$ cat src/rtl/tick_period_monitor.sv
// tick_period_monitor
// Receiving end of the game-timing strobe. Measures the number of clk_in
// cycles between consecutive tick rising edges and reports each period on a
// valid/ready port. Tracks whether recent periods sit within tolerance of
// the nominal period (locked) and flags a missing tick (timeout).
//
// Output handshake (period_valid / period_ready):
//   period_valid high means period_data holds a measurement not yet taken.
//   A cycle with period_valid=1 and period_ready=1 consumes it. period_data
//   stays stable while valid is high and unconsumed. A new measurement that
//   arrives while the old one is unconsumed overwrites it and pulses overrun.
//   A new measurement that arrives in a consume cycle simply replaces it, with
//   no overrun. period_ready while period_valid=0 has no effect.
module tick_period_monitor #(
    parameter int CNT_W    = 28,
    parameter int EXPECTED = 40000001,
    parameter int TOL      = 16,
    parameter int LOCK_N   = 4,
    parameter int TIMEOUT  = 48000000
) (
    input  logic             clk_in,
    input  logic             rst,
    input  logic             tick_in,
    input  logic             period_ready,
    output logic [CNT_W-1:0] period_data,
    output logic             period_valid,
    output logic             overrun,
    output logic             locked,
    output logic             timeout
);

    typedef enum logic [1:0] {
        ST_IDLE    = 2'd0,
        ST_MEASURE = 2'd1,
        ST_TIMEOUT = 2'd2
    } state_t;

    localparam logic signed [CNT_W:0] EXP_S     = (CNT_W+1)'(EXPECTED);
    localparam logic signed [CNT_W:0] TOL_S     = (CNT_W+1)'(TOL);
    localparam logic signed [CNT_W:0] NEG_TOL_S = -TOL_S;
    localparam logic [CNT_W-1:0]      TMO_C     = CNT_W'(TIMEOUT);
    localparam logic [CNT_W-1:0]      ONE_C     = CNT_W'(1);
    localparam logic [3:0]            LOCK_C    = 4'(LOCK_N);

    state_t                  state;
    state_t                  state_next;
    logic                    tick_q;
    logic                    evt;
    logic [CNT_W-1:0]        cnt;
    logic [3:0]              match_cnt;
    logic [3:0]              match_next;
    logic                    emit;
    logic                    enter_timeout;
    logic signed [CNT_W:0]   diff;
    logic                    is_match;

    // A tick held high for several cycles counts as a single event.
    assign evt = tick_in & ~tick_q;

    // State register.
    always_ff @(posedge clk_in or posedge rst) begin
        if (rst) begin
            state <= ST_IDLE;
        end else begin
            state <= state_next;
        end
    end

    // Next-state logic: the first edge only arms the measurement, later edges
    // emit a period, and a silent full TIMEOUT interval drops to ST_TIMEOUT.
    always_comb begin
        state_next    = state;
        emit          = 1'b0;
        enter_timeout = 1'b0;
        case (state)
            ST_IDLE: begin
                if (evt) state_next = ST_MEASURE;
            end
            ST_MEASURE: begin
                if (evt) begin
                    emit = 1'b1;
                end else if (cnt == TMO_C) begin
                    state_next    = ST_TIMEOUT;
                    enter_timeout = 1'b1;
                end
            end
            ST_TIMEOUT: begin
                if (evt) state_next = ST_MEASURE;
            end
            default: begin
                state_next = ST_IDLE;
            end
        endcase
    end

    // Tolerance test on the period being emitted (cnt in the event cycle),
    // done signed so periods below EXPECTED compare correctly.
    always_comb begin
        diff       = $signed({1'b0, cnt}) - EXP_S;
        is_match   = (diff >= NEG_TOL_S) && (diff <= TOL_S);
        match_next = 4'd0;
        if (is_match) begin
            match_next = (match_cnt == LOCK_C) ? LOCK_C : match_cnt + 4'd1;
        end
    end

    // Period counter, output register and lock tracking.
    always_ff @(posedge clk_in or posedge rst) begin
        if (rst) begin
            tick_q       <= 1'b0;
            cnt          <= '0;
            match_cnt    <= 4'd0;
            period_data  <= '0;
            period_valid <= 1'b0;
            overrun      <= 1'b0;
            locked       <= 1'b0;
            timeout      <= 1'b0;
        end else begin
            tick_q  <= tick_in;
            timeout <= (state_next == ST_TIMEOUT);
            overrun <= emit & period_valid & ~period_ready;

            if (evt) begin
                cnt <= ONE_C;
            end else if (cnt != TMO_C) begin
                cnt <= cnt + ONE_C;
            end

            if (emit) begin
                period_data  <= cnt;
                period_valid <= 1'b1;
                match_cnt    <= match_next;
                locked       <= (match_next == LOCK_C);
            end else begin
                if (period_ready) period_valid <= 1'b0;
                if (enter_timeout) begin
                    match_cnt <= 4'd0;
                    locked    <= 1'b0;
                end
            end
        end
    end

endmodule
$ cat config.mk
export PLATFORM = asap7
export DESIGN_NAME = tick_period_monitor
export DESIGN_NICKNAME = d
export VERILOG_FILES = /design/src/rtl/tick_period_monitor.sv
export SDC_FILE = /design/constraint.sdc
export NUM_CORES = 1
export LEC_CHECK = 0
export ABC_AREA = 1
export BUFFER_PORTS_ARGS = -buffer_cell BUFx2_ASAP7_75t_R
export CAP_MARGIN = 15
export CORE_MARGIN = 3
export CORE_UTILIZATION = 55
export CORNER = WC
export CTS_CLUSTER_SIZE = 14
export DETAILED_ROUTE_END_ITERATION = 7
export PLACE_DENSITY = 0.82
export SLEW_MARGIN = 20
export SYNTH_ARGS = -nofsm -noshare
export SYNTH_HDL_FRONTEND = slang
export SYNTH_SLANG_ARGS = --single-unit
$ cat constraint.sdc
# times in ps, capacitances in fF
create_clock -name clk_in -period 526 [get_ports clk_in]
set_input_delay 78.9 -clock clk_in [delete_from_list [all_inputs] [get_ports clk_in]]
set_output_delay 78.9 -clock clk_in [all_outputs]
set_load 3 [all_outputs]
==> impl_metrics.py, run 1 <==
metrics = {
    "run_status": {
        "status": "finished, violations left",
        "violations": "negative setup slack",
    },
    "worst_setup_path": {
        "cp_slowest_cell": "DFFASRHQNx1",
        "ff2ff_path_depth": 15,
        "max_stage_delay_ps": 114,
        "cp_max_fo": 5,
        "critPathKind": "reg2reg",
        "cp-end-kind": "register",
        "r2r_start": "cnt[8]",
        "cp.required_ps": 583,
        "worstPathArrival_ps": 610,
        "path_cells": "BUFx2, NAND2x1, NOR2x1, BUFx2, OAI21x1, AOI21x1, NAND2x1, NAND3x1, NOR2x1, NAND2x1, OAI21x1, NAND2x1, NOR2x1, OAI21x1, OAI21x1",
        "path_buf_inv": 2,
        "reg2reg_slack_ps": -28,
        "startpoint_type": "register",
        "r2r_end": "match_cnt[1]",
        "cp_top_family": "simple AND/OR/NAND/NOR gates",
    },
    "sta": {
        "skew_ps": 5.609,
        "maxSlewViolCount": 0,
        "final_hold_viol_count": 0,
        "rsz0062_at_grt": "yes",
        "worst_pin_slew_ps": 192.1,
        "fmax_mhz": 1806,
        "setup_ws_ps": -27.78,
        "min_period_over_period": 1.053,
        "maxSlewHeadroom": 0.3997,
        "setup_viol": 8,
        "period_minus_slack_ps": 553.8,
    },
    "power_and_ir_drop": {
        "seqPwrFrac": 0.376,
        "power.net_switching_uw": 77.05,
        "p_comb_frac": 0.290,
        "switching_share": 0.3640,
        "vdd.ir_drop.worst_uv": 2768,
        "internal-power_uw": 133.6,
        "leakage_uw": 1.023,
        "clock_power_share": 0.334,
        "powerDensity_nw_per_um2": 2565,
    },
    "floorplanning": {
        "start_util": 0.5784,
        "core_area_sq_um": 115.4,
        "die_w_um": 17.02,
        "die_y_um": 17.02,
        "num_rows": 39,
        "design.portCount": 36,
        "dieArea_sq_um": 289.6,
    },
    "cts": {
        "numCtsBuffers": 9,
        "htreeDepth": 3,
        "worstSkewPairLatency_ps": 90,
        "ctsRootBufferMaster": "BUFx4",
        "clkTransAtPathRegs_ps": 30,
        "cts_buffer_depth": 2,
        "clock-sinks": 66,
        "cts_tree": "built",
    },
    "hold_path": {
        "hp-class": "in2reg",
        "hold_path_depth": 2,
        "min_to": "tick_q",
        "min_from": "tick_in",
    },
    "yosys": {
        "synth_cell_types": 34,
        "yosysWarnings": 1,
        "syn_inst": 529,
        "syn-cell-area_sq_um": 66.76,
        "syn_avg_cell_area_sq_um": 0.1262,
        "ys_seq_area_frac": 0.3748,
        "synth.ff_latch_count": 66,
    },
    "drt": {
        "first_pass_iters": 4,
        "ant_nets": 0,
        "first_iter_violations": 80,
        "viasPerCell": 6.176,
        "drc": 0,
        "wl_per_cell_um": 1.672,
        "num_vias": 4947,
        "wl_mm": 1.339,
    },
    "layout": {
        "area_growth_pct": 23.61,
        "fin_nets": 725,
        "drive_above_1_share": 0.3223,
        "final_cells": 801,
        "antenna_cells": 0,
    },
    "run": {
        "drv_cap": 0,
    },
    "place": {
        "place.gp.congestion": 0.6070,
        "port_buffers": 35,
        "dp.cells": 772,
        "hpwl_mm": 1.084,
        "pre_cts_ws_ps": -34.16,
    },
    "global_routing": {
        "grt_pass1_vias": 4587,
        "grt-ovfl-total": 0,
        "grt_max_degree": 37,
        "grt_util_all_layers": 0.05723,
        "grt_pass1_wl_mm": 2.170,
    },
}
-- logic make-up (layout without fill, tap and decap cells) --
logic type             count (synthesis)  in the layout  share of synthesized area
buffers and inverters                112            241                    0.08779
other                                  1             66                  0.0006552
AO/OA/AOI/OAI                        106            106                     0.1638
AND/OR/NAND/NOR                      230            230                     0.3389
XOR/XNOR                              14             14                    0.03407
flip-flops                            66             66                     0.3748
-- worst max-delay path by stage --
stage	start	slack (ps)	end	depth (start not counted)
6_report	cnt[8]	-28	match_cnt[1]	15
5_1_grt	cnt[0]	-49	match_cnt[1]	12
4_1_cts	cnt[0]	-28	match_cnt[1]	12
3_5_place_dp	cnt[0]	-34	match_cnt[1]	12
3_3_place_gp	cnt[0]	-20	match_cnt[3]	13
2_1_floorplan	cnt[1]	-26	cnt[26]	12
-- worst register-to-register path, stage by stage, from the launching register on --
cell	delay [ps]
DFFASRHQNx1	114
BUFx2	59
NAND2x1	29
NOR2x1	26
BUFx2	37
OAI21x1	13
AOI21x1	19
NAND2x1	31
NAND3x1	25
NOR2x1	28
NAND2x1	20
OAI21x1	21
NAND2x1	20
NOR2x1	25
OAI21x1	29
OAI21x1	27
-- layout make-up --
type	instances	area [sq um]
Timing Repair Buffer	134	10.13
Multi-Input combinational cell	350	36.49
Tie cell	66	2.887
Inverter	94	4.374
Sequential cell	66	25.02
Tap cell	78	2.274
Fill cell	615	32.91
Clock buffer	13	1.341
-- repair_timing --
action,in CTS,in global routing
resized for setup,4,8
endpoints found under the setup margin,13,14
hold buffers,1,0
gates cloned,0,0
setup buffers,9,7
hold endpoints to repair,1,0
pin swaps,12,6
-- registers in the layout, indices dropped and copies added, names as in the netlist --
name	count
tick_q	1
state	2
cnt	28
period_valid	1
match_cnt	4
overrun	1
locked	1
period_data	28
-- cell usage in the layout, fill, tap and decap left out, drive strengths merged, types with 5 or more instances in the layout --
master	instances
AO21	42
OA21	18
TIEHI	66
OAI21	22
BUF	147
NAND3	11
DFFASRHQN	66
NOR3	11
NOR2	86
OR3	5
AND2	19
AND3	25
AOI21	19
XOR2	14
NAND2	65
INV	94
-- routing by layer --
| metal | GRT usage | routed length [um] |
|---|---|---|
| M7 | 0 | 0 |
| M6 | 0 | 0 |
| M5 | 0.01766 | 35 |
| M4 | 0.01821 | 132 |
| M3 | 0.1229 | 712 |
| M2 | 0.1178 | 458 |
-- cell usage after synthesis (all sizes together) --
master     instances  area, sq um
AO21              42        3.674
TIEHI              1      0.04374
NOR3              11        1.764
AOI22              1       0.1458
NAND3             11        1.764
AND5               2       0.2333
XOR2              14        2.274
NAND2             65        6.036
AND2              19        1.720
AOI21             19        2.216
OA21              18        1.837
NOR2              86        7.757
OA211              3       0.3499
OAI21             22        2.566
OR3                5       0.4374
OAI22              1       0.1458
OR4                1       0.1021
INV               94        4.287
OR2                1      0.08748
AND4               4       0.4082
BUF               18        1.575
AND3              25        2.318
DFFASRHQN         66        25.02
-- power by group through the flow --
stage          sequential [uW]  combinational (uW)  clock (uW)
3_5_place_dp              81.3                58.8           0
3_3_place_gp              81.0                58.1           0
2_1_floorplan             81.0                45.0           0
5_1_grt                   79.8                64.9        75.9
6_report                  79.6                61.5        70.6
4_1_cts                   79.6                60.6        71.7
-- through the flow --
step	hold WS (ps)	total power (uW)	setup TNS (ps)	instance area, sq um	util
floorplan	60.04	126.0	-212.0	69.77	-
global placement	87.51	139.2	-84.36	79.24	0.6865
detailed placement	88.64	140.2	-172.3	79.24	0.6865
CTS	11.79	211.9	-123.8	81.59	0.7068
global route	7.127	220.7	-307.0	82.52	0.7149
finish	15.24	211.7	-125.3	82.52	0.7149
(Power assumes the default switching activity.)
==> run 2, diff against run 1 <==
==> constraint.sdc (replaced) <==
# times in ps, capacitances in fF
create_clock -name clk_in -period 526 [get_ports clk_in]
set_input_delay 105.2 -clock clk_in [delete_from_list [all_inputs] [get_ports clk_in]]
set_output_delay 105.2 -clock clk_in [all_outputs]
set_load 3 [all_outputs]
==> run 2 against run 1 <==
Effect of this change: the flow still finishes with violations (negative setup slack); die area did not move; register-to-register slack got worse by 2 ps; highest routed layer unchanged; final cell count fell by 0.62%; worst setup slack got worse by 2.2 ps.
==> impl_metrics.py, run 2 (synthesized netlist as in run 1, its figures left out) <==
metrics = {
    "cts": {
        "ctsRootBufferMaster": "BUFx4",
        "clkTransAtPathRegs_ps": 32,
        "numCtsBuffers": 9,
        "postCtsHoldBufs": 0,
        "cts_tree": "built",
        "htreeDepth": 3,
        "cts_buffer_depth": 2,
        "worstSkewPairLatency_ps": 90,
        "clock-sinks": 66,
    },
    "floorplanning": {
        "dieArea_sq_um": 289.6,
        "num_rows": 39,
        "die_w_um": 17.02,
        "die_y_um": 17.02,
        "core_area_sq_um": 115.4,
        "design.portCount": 36,
        "start_util": 0.5784,
    },
    "drt": {
        "first_pass_iters": 4,
        "routed.top_layer": "M5",
        "viasPerCell": 6.177,
        "wl_m2_um": 487,
        "drc": 0,
        "wl_mm": 1.330,
        "wl_m3_um": 691,
        "wl_per_cell_um": 1.671,
        "ant_nets": 0,
        "first_iter_violations": 72,
        "wl_m4_um": 129,
        "num_vias": 4917,
    },
    "worst_setup_path": {
        "startpoint_type": "register",
        "r2r_end": "match_cnt[0]",
        "r2r_start": "cnt[1]",
        "worstPathArrival_ps": 615,
        "cp_max_fo": 5,
        "cp.required_ps": 585,
        "critPathKind": "reg2reg",
        "ff2ff_path_depth": 13,
        "reg2reg_slack_ps": -30,
        "cp-end-kind": "register",
    },
    "power_and_ir_drop": {
        "vdd.ir_drop.worst_uv": 2274,
        "powerDensity_nw_per_um2": 2643,
        "leakage_uw": 1.022,
        "total_power_uw": 217.1,
    },
    "sta": {
        "maxSlewHeadroom": 0.4758,
        "worst_pin_slew_ps": 167.7,
        "skew_ps": 6.754,
        "period_minus_slack_ps": 556.0,
        "rsz0062_at_grt": "yes",
        "setup_ws_ps": -30.01,
        "final_hold_viol_count": 0,
        "min_period_over_period": 1.057,
        "maxSlewViolCount": 0,
        "setup_viol": 16,
        "fmax_mhz": 1799,
    },
    "run": {
        "drv_cap": 0,
    },
    "run_status": {
        "status": "finished, violations left",
        "violations": "negative setup slack",
    },
    "hold_path": {
        "hold_path_depth": 1,
        "hp-class": "in2reg",
        "min_from": "tick_in",
        "min_to": "tick_q",
    },
    "place": {
        "port_buffers": 35,
        "dp.cells": 773,
        "place.gp.congestion": 0.6025,
        "hpwl_mm": 1.084,
    },
    "layout": {
        "final_common_cell": "BUFx2",
        "antenna_cells": 0,
        "area_growth_pct": 23.00,
        "final_cells": 796,
        "fin_nets": 718,
        "reg_top3": "cnt (28), period_data (28), match_cnt (4)",
        "utilization": 0.7114,
        "drive_above_1_share": 0.3148,
        "layout_common_cells": "BUFx2, INVx1, NOR2x1",
    },
    "global_routing": {
        "grt_pass1_vias": 4531,
        "grt-ovfl-total": 0,
        "grt_util_all_layers": 0.05626,
        "grt_max_degree": 35,
        "grt_pass1_wl_mm": 2.147,
    },
}
## run 2: worst max-delay path by stage
stage | startpoint | endpoint | slack (ps) | depth (start not counted)
global route | cnt[0] | match_cnt[1] | -51 | 12
detailed placement | cnt[0] | match_cnt[0] | -27 | 12
finish | cnt[1] | match_cnt[0] | -30 | 13
CTS | cnt[1] | match_cnt[0] | -26 | 12
floorplan | cnt[1] | cnt[26] | -26 | 12
global placement | cnt[0] | match_cnt[3] | -17 | 13
## run 2: layout make-up
class,count,area [sq um]
fill,612,33.32
clock buffer,13,1.414
timing repair buffer,127,9.725
tie,66,2.887
inverter,94,4.389
clock inverter,2,0.1458
multi-input combinational,350,36.26
tap,78,2.274
sequential,66,25.02
## run 2: critical path, stage by stage, from the launching register on
cell,delay (ps)
DFFASRHQNx1,121
NAND2x2,45
NOR2x2,38
NAND2x1,29
NOR2x1,24
OAI21x1,36
NAND2x1,31
XOR2x2,60
NAND2x1,18
NOR3x1,31
NAND2x2,19
NOR2x2,20
OAI21x1,26
OAI21x1,25
## run 2: per-layer routing
metal  GRT usage  up-vias
M1             -     1956
M2        0.1226     2688
M3        0.1198      241
M4       0.01848       32
M5       0.01035        0
M6             0        0
M7             0        -
## run 2: stage by stage
stage	setup slack (ps)	cell area [sq um]	TNS, ps	hold slack, ps
after floorplan	-26.46	69.77	-212.0	86.34
after global placement	-17.17	79.45	-121.2	97.95
after detailed placement	-26.60	79.45	-231.7	100.3
after CTS	-26.41	81.33	-276.2	11.98
after global routing	-50.93	82.11	-589.6	7.465
final	-30.01	82.11	-266.3	13.30
## run 2: repair_timing
item / CTS / global route
pin swaps: 3 / 3
endpoints found under the hold margin: 0 / 0
endpoints found under the setup margin: 14 / 19
setup buffers: 4 / 4
gates resized for setup: 0 / 12
## run 2: power breakdown
part / total (uW) / switching (uW) / internal, uW
registers: 79.3 / 4.07 / 75.1
logic: 60.8 / 36.7 / 23.2
clock network: 76.9 / 38.9 / 38.1
==> run 3, diff against run 2 <==
--- a/config.mk
+++ b/config.mk
@@ -6,14 +6,16 @@
 export NUM_CORES = 1
 export LEC_CHECK = 0
 export ABC_AREA = 1
-export BUFFER_PORTS_ARGS = -buffer_cell BUFx2_ASAP7_75t_R
 export CAP_MARGIN = 15
+export CORE_ASPECT_RATIO = 1.2
 export CORE_MARGIN = 3
 export CORE_UTILIZATION = 55
 export CORNER = WC
 export CTS_CLUSTER_SIZE = 14
 export DETAILED_ROUTE_END_ITERATION = 7
-export PLACE_DENSITY = 0.82
+export DONT_BUFFER_PORTS = 1
+export GPL_ROUTABILITY_DRIVEN = 1
+export PLACE_DENSITY = 0.8
 export SLEW_MARGIN = 20
 export SYNTH_ARGS = -nofsm -noshare
 export SYNTH_HDL_FRONTEND = slang
==> run 3 against run 2 <==
Effect of this change: the run still ends with negative setup slack unresolved; die area increased by 0.19%; via count shrank 0.98%; power grew 3.6%; first-iteration DRC count up 36%; sequential share of layout area up 0.42 points; utilization is 1.3 points lower; clock power increased by 10%; combinational power up 1%; sequential cell count unchanged; global-route usage increased by 0.067 points; largest power group is now the clock network.
==> impl_metrics.py, run 3 (synthesized netlist as in run 1, its figures left out) <==
metrics = {
    "layout": {
        "fin_nets": 692,
        "area_growth_pct": 21.34,
        "drive_above_1_share": 0.2915,
        "reg_top3": "cnt (28), period_data (28), match_cnt (4)",
        "fin_area_sq_um": 81.01,
        "n_fill_cell": 585,
        "final_common_cell": "BUFx2",
        "utilization": 0.6984,
        "final_cells": 779,
        "antenna_cells": 0,
        "layout_common_cells": "BUFx2, INVx1, NOR2x1",
    },
    "hold_path": {
        "min_from": "tick_in",
        "hp-class": "in2reg",
        "hold_path_depth": 1,
        "min_to": "tick_q",
    },
    "drt": {
        "wl_per_cell_um": 1.752,
        "ant_nets": 0,
        "drc": 0,
        "first_iter_violations": 98,
        "wl_mm": 1.365,
        "viasPerCell": 6.250,
        "num_vias": 4869,
        "first_pass_iters": 3,
    },
    "floorplanning": {
        "start_util": 0.5756,
        "die_w_um": 16.06,
        "die_y_um": 18.07,
        "design.portCount": 36,
        "core_area_sq_um": 116.0,
        "dieArea_sq_um": 290.1,
        "num_rows": 43,
    },
    "sta": {
        "setup_ws_ps": -29.09,
        "period_minus_slack_ps": 555.1,
        "maxSlewHeadroom": 0.4477,
        "skew_ps": 6.920,
        "min_period_over_period": 1.055,
        "maxSlewViolCount": 0,
        "setup_viol": 11,
        "setup-tns-final_ps": -189.1,
        "final_hold_viol_count": 0,
        "worst_pin_slew_ps": 176.7,
        "fmax_mhz": 1802,
        "rsz0062_at_grt": "yes",
    },
    "run": {
        "drv_cap": 0,
    },
    "global_routing": {
        "grt_util_all_layers": 0.05693,
        "grt-ovfl-total": 0,
        "grt_max_degree": 35,
        "grt_pass1_wl_mm": 2.202,
        "grt_pass1_vias": 4577,
    },
    "cts": {
        "cts_buffer_depth": 2,
        "cts_tree": "built",
        "htreeDepth": 3,
        "ctsRootBufferMaster": "BUFx4",
        "worstSkewPairLatency_ps": 91,
        "numCtsBuffers": 9,
        "clock-sinks": 66,
        "clkTransAtPathRegs_ps": 32,
    },
    "worst_setup_path": {
        "cp_max_fo": 5,
        "critPathKind": "reg2reg",
        "reg2reg_slack_ps": -29,
        "worstPathArrival_ps": 612,
        "cp.required_ps": 582,
        "r2r_end": "match_cnt[1]",
        "startpoint_type": "register",
        "r2r_start": "cnt[1]",
        "cp-end-kind": "register",
        "ff2ff_path_depth": 12,
    },
    "run_status": {
        "violations": "negative setup slack",
        "status": "finished, violations left",
    },
    "power_and_ir_drop": {
        "vdd.ir_drop.worst_uv": 1683,
        "p_comb_frac": 0.273,
        "leakage_uw": 0.9734,
        "seqPwrFrac": 0.351,
        "internal-power_uw": 143.5,
        "switching_share": 0.3578,
        "clock_power_share": 0.376,
        "powerDensity_nw_per_um2": 2777,
        "power.net_switching_uw": 80.47,
    },
    "place": {
        "dp.cells": 747,
        "pre_cts_ws_ps": -38.96,
        "hpwl_mm": 1.103,
        "place.gp.congestion": 0.5956,
        "placed_area_sq_um": 77.08,
        "port_buffers": 0,
    },
}
run 3: cell count changes in the layout (fill, tap and decap cells not counted), moves of 2 or more:
cell and change:
BUFx2 -29, BUFx3 +5, INVx1 +2, INVx2 -3
run 3: final cells by class:
cell class | instances | area [sq um] | share of cell area
sequential | 66 | 25.02 | 0.3089
clock buffer | 15 | 1.691 | 0.02088
inverter | 94 | 4.389 | 0.05418
clock inverter | 1 | 0.07290 | 0.0008999
timing repair buffer | 101 | 7.829 | 0.09665
tie | 66 | 2.887 | 0.03564
tap | 86 | 2.508 | 0.03096
multi-input combinational | 350 | 36.61 | 0.4519
run 3: per-layer routing:
layer	vias to the layer above	track usage	routed length, um
M6	0	0	0
M5	0	0.009714	25
M4	36	0.01689	114
M2	2698	0.1155	463
M7	-	0	0
M1	1904	-	-
M3	231	0.1302	761
run 3: power by group through the flow:
stage	sequential, uW	combinational [uW]	clock, uW
final	78.8	61.5	84.6
after global routing	79.0	64.9	89.8
after CTS	79.1	59.4	85.3
after detailed placement	81.2	57.1	0
after global placement	81.0	56.4	0
after floorplan	81.0	45.0	0
run 3: how the worst max path moves through the flow:
stage / start / slack (ps) / end
floorplan: cnt[1] / -26 / cnt[26]
global placement: cnt[0] / -19 / match_cnt[0]
detailed placement: cnt[1] / -39 / match_cnt[1]
CTS: cnt[1] / -27 / match_cnt[1]
global route: cnt[10] / -48 / match_cnt[1]
finish: cnt[1] / -29 / match_cnt[1]
run 3: timing repair:
action / CTS / global route
pin swaps: 8 / 13
resized for setup: 2 / 16
hold buffers: 1 / 0
setup buffers: 7 / 8
endpoints found under the setup margin: 15 / 20
endpoints found under the hold margin: 1 / 0
run 3: through the flow:
stage                     power (uW)  hold slack [ps]
final                          224.9            11.83
after global routing           233.8            4.920
after CTS                      223.8            9.959
after detailed placement       138.3            86.56
after global placement         137.4            86.54
after floorplan                126.0            86.34
run 3: critical path, cell delays in order, from the launching register on:
cell and delay, ps:
DFFASRHQNx1 120, NAND2x2 40, NOR2x2 40, NAND3x2 39, NAND3x1 28, AOI21x1 46
XOR2x2 58, NOR2x1 20, AND2x2 38, NAND2x2 16, NOR2x2 21, OAI21x1 26
OAI21x1 27
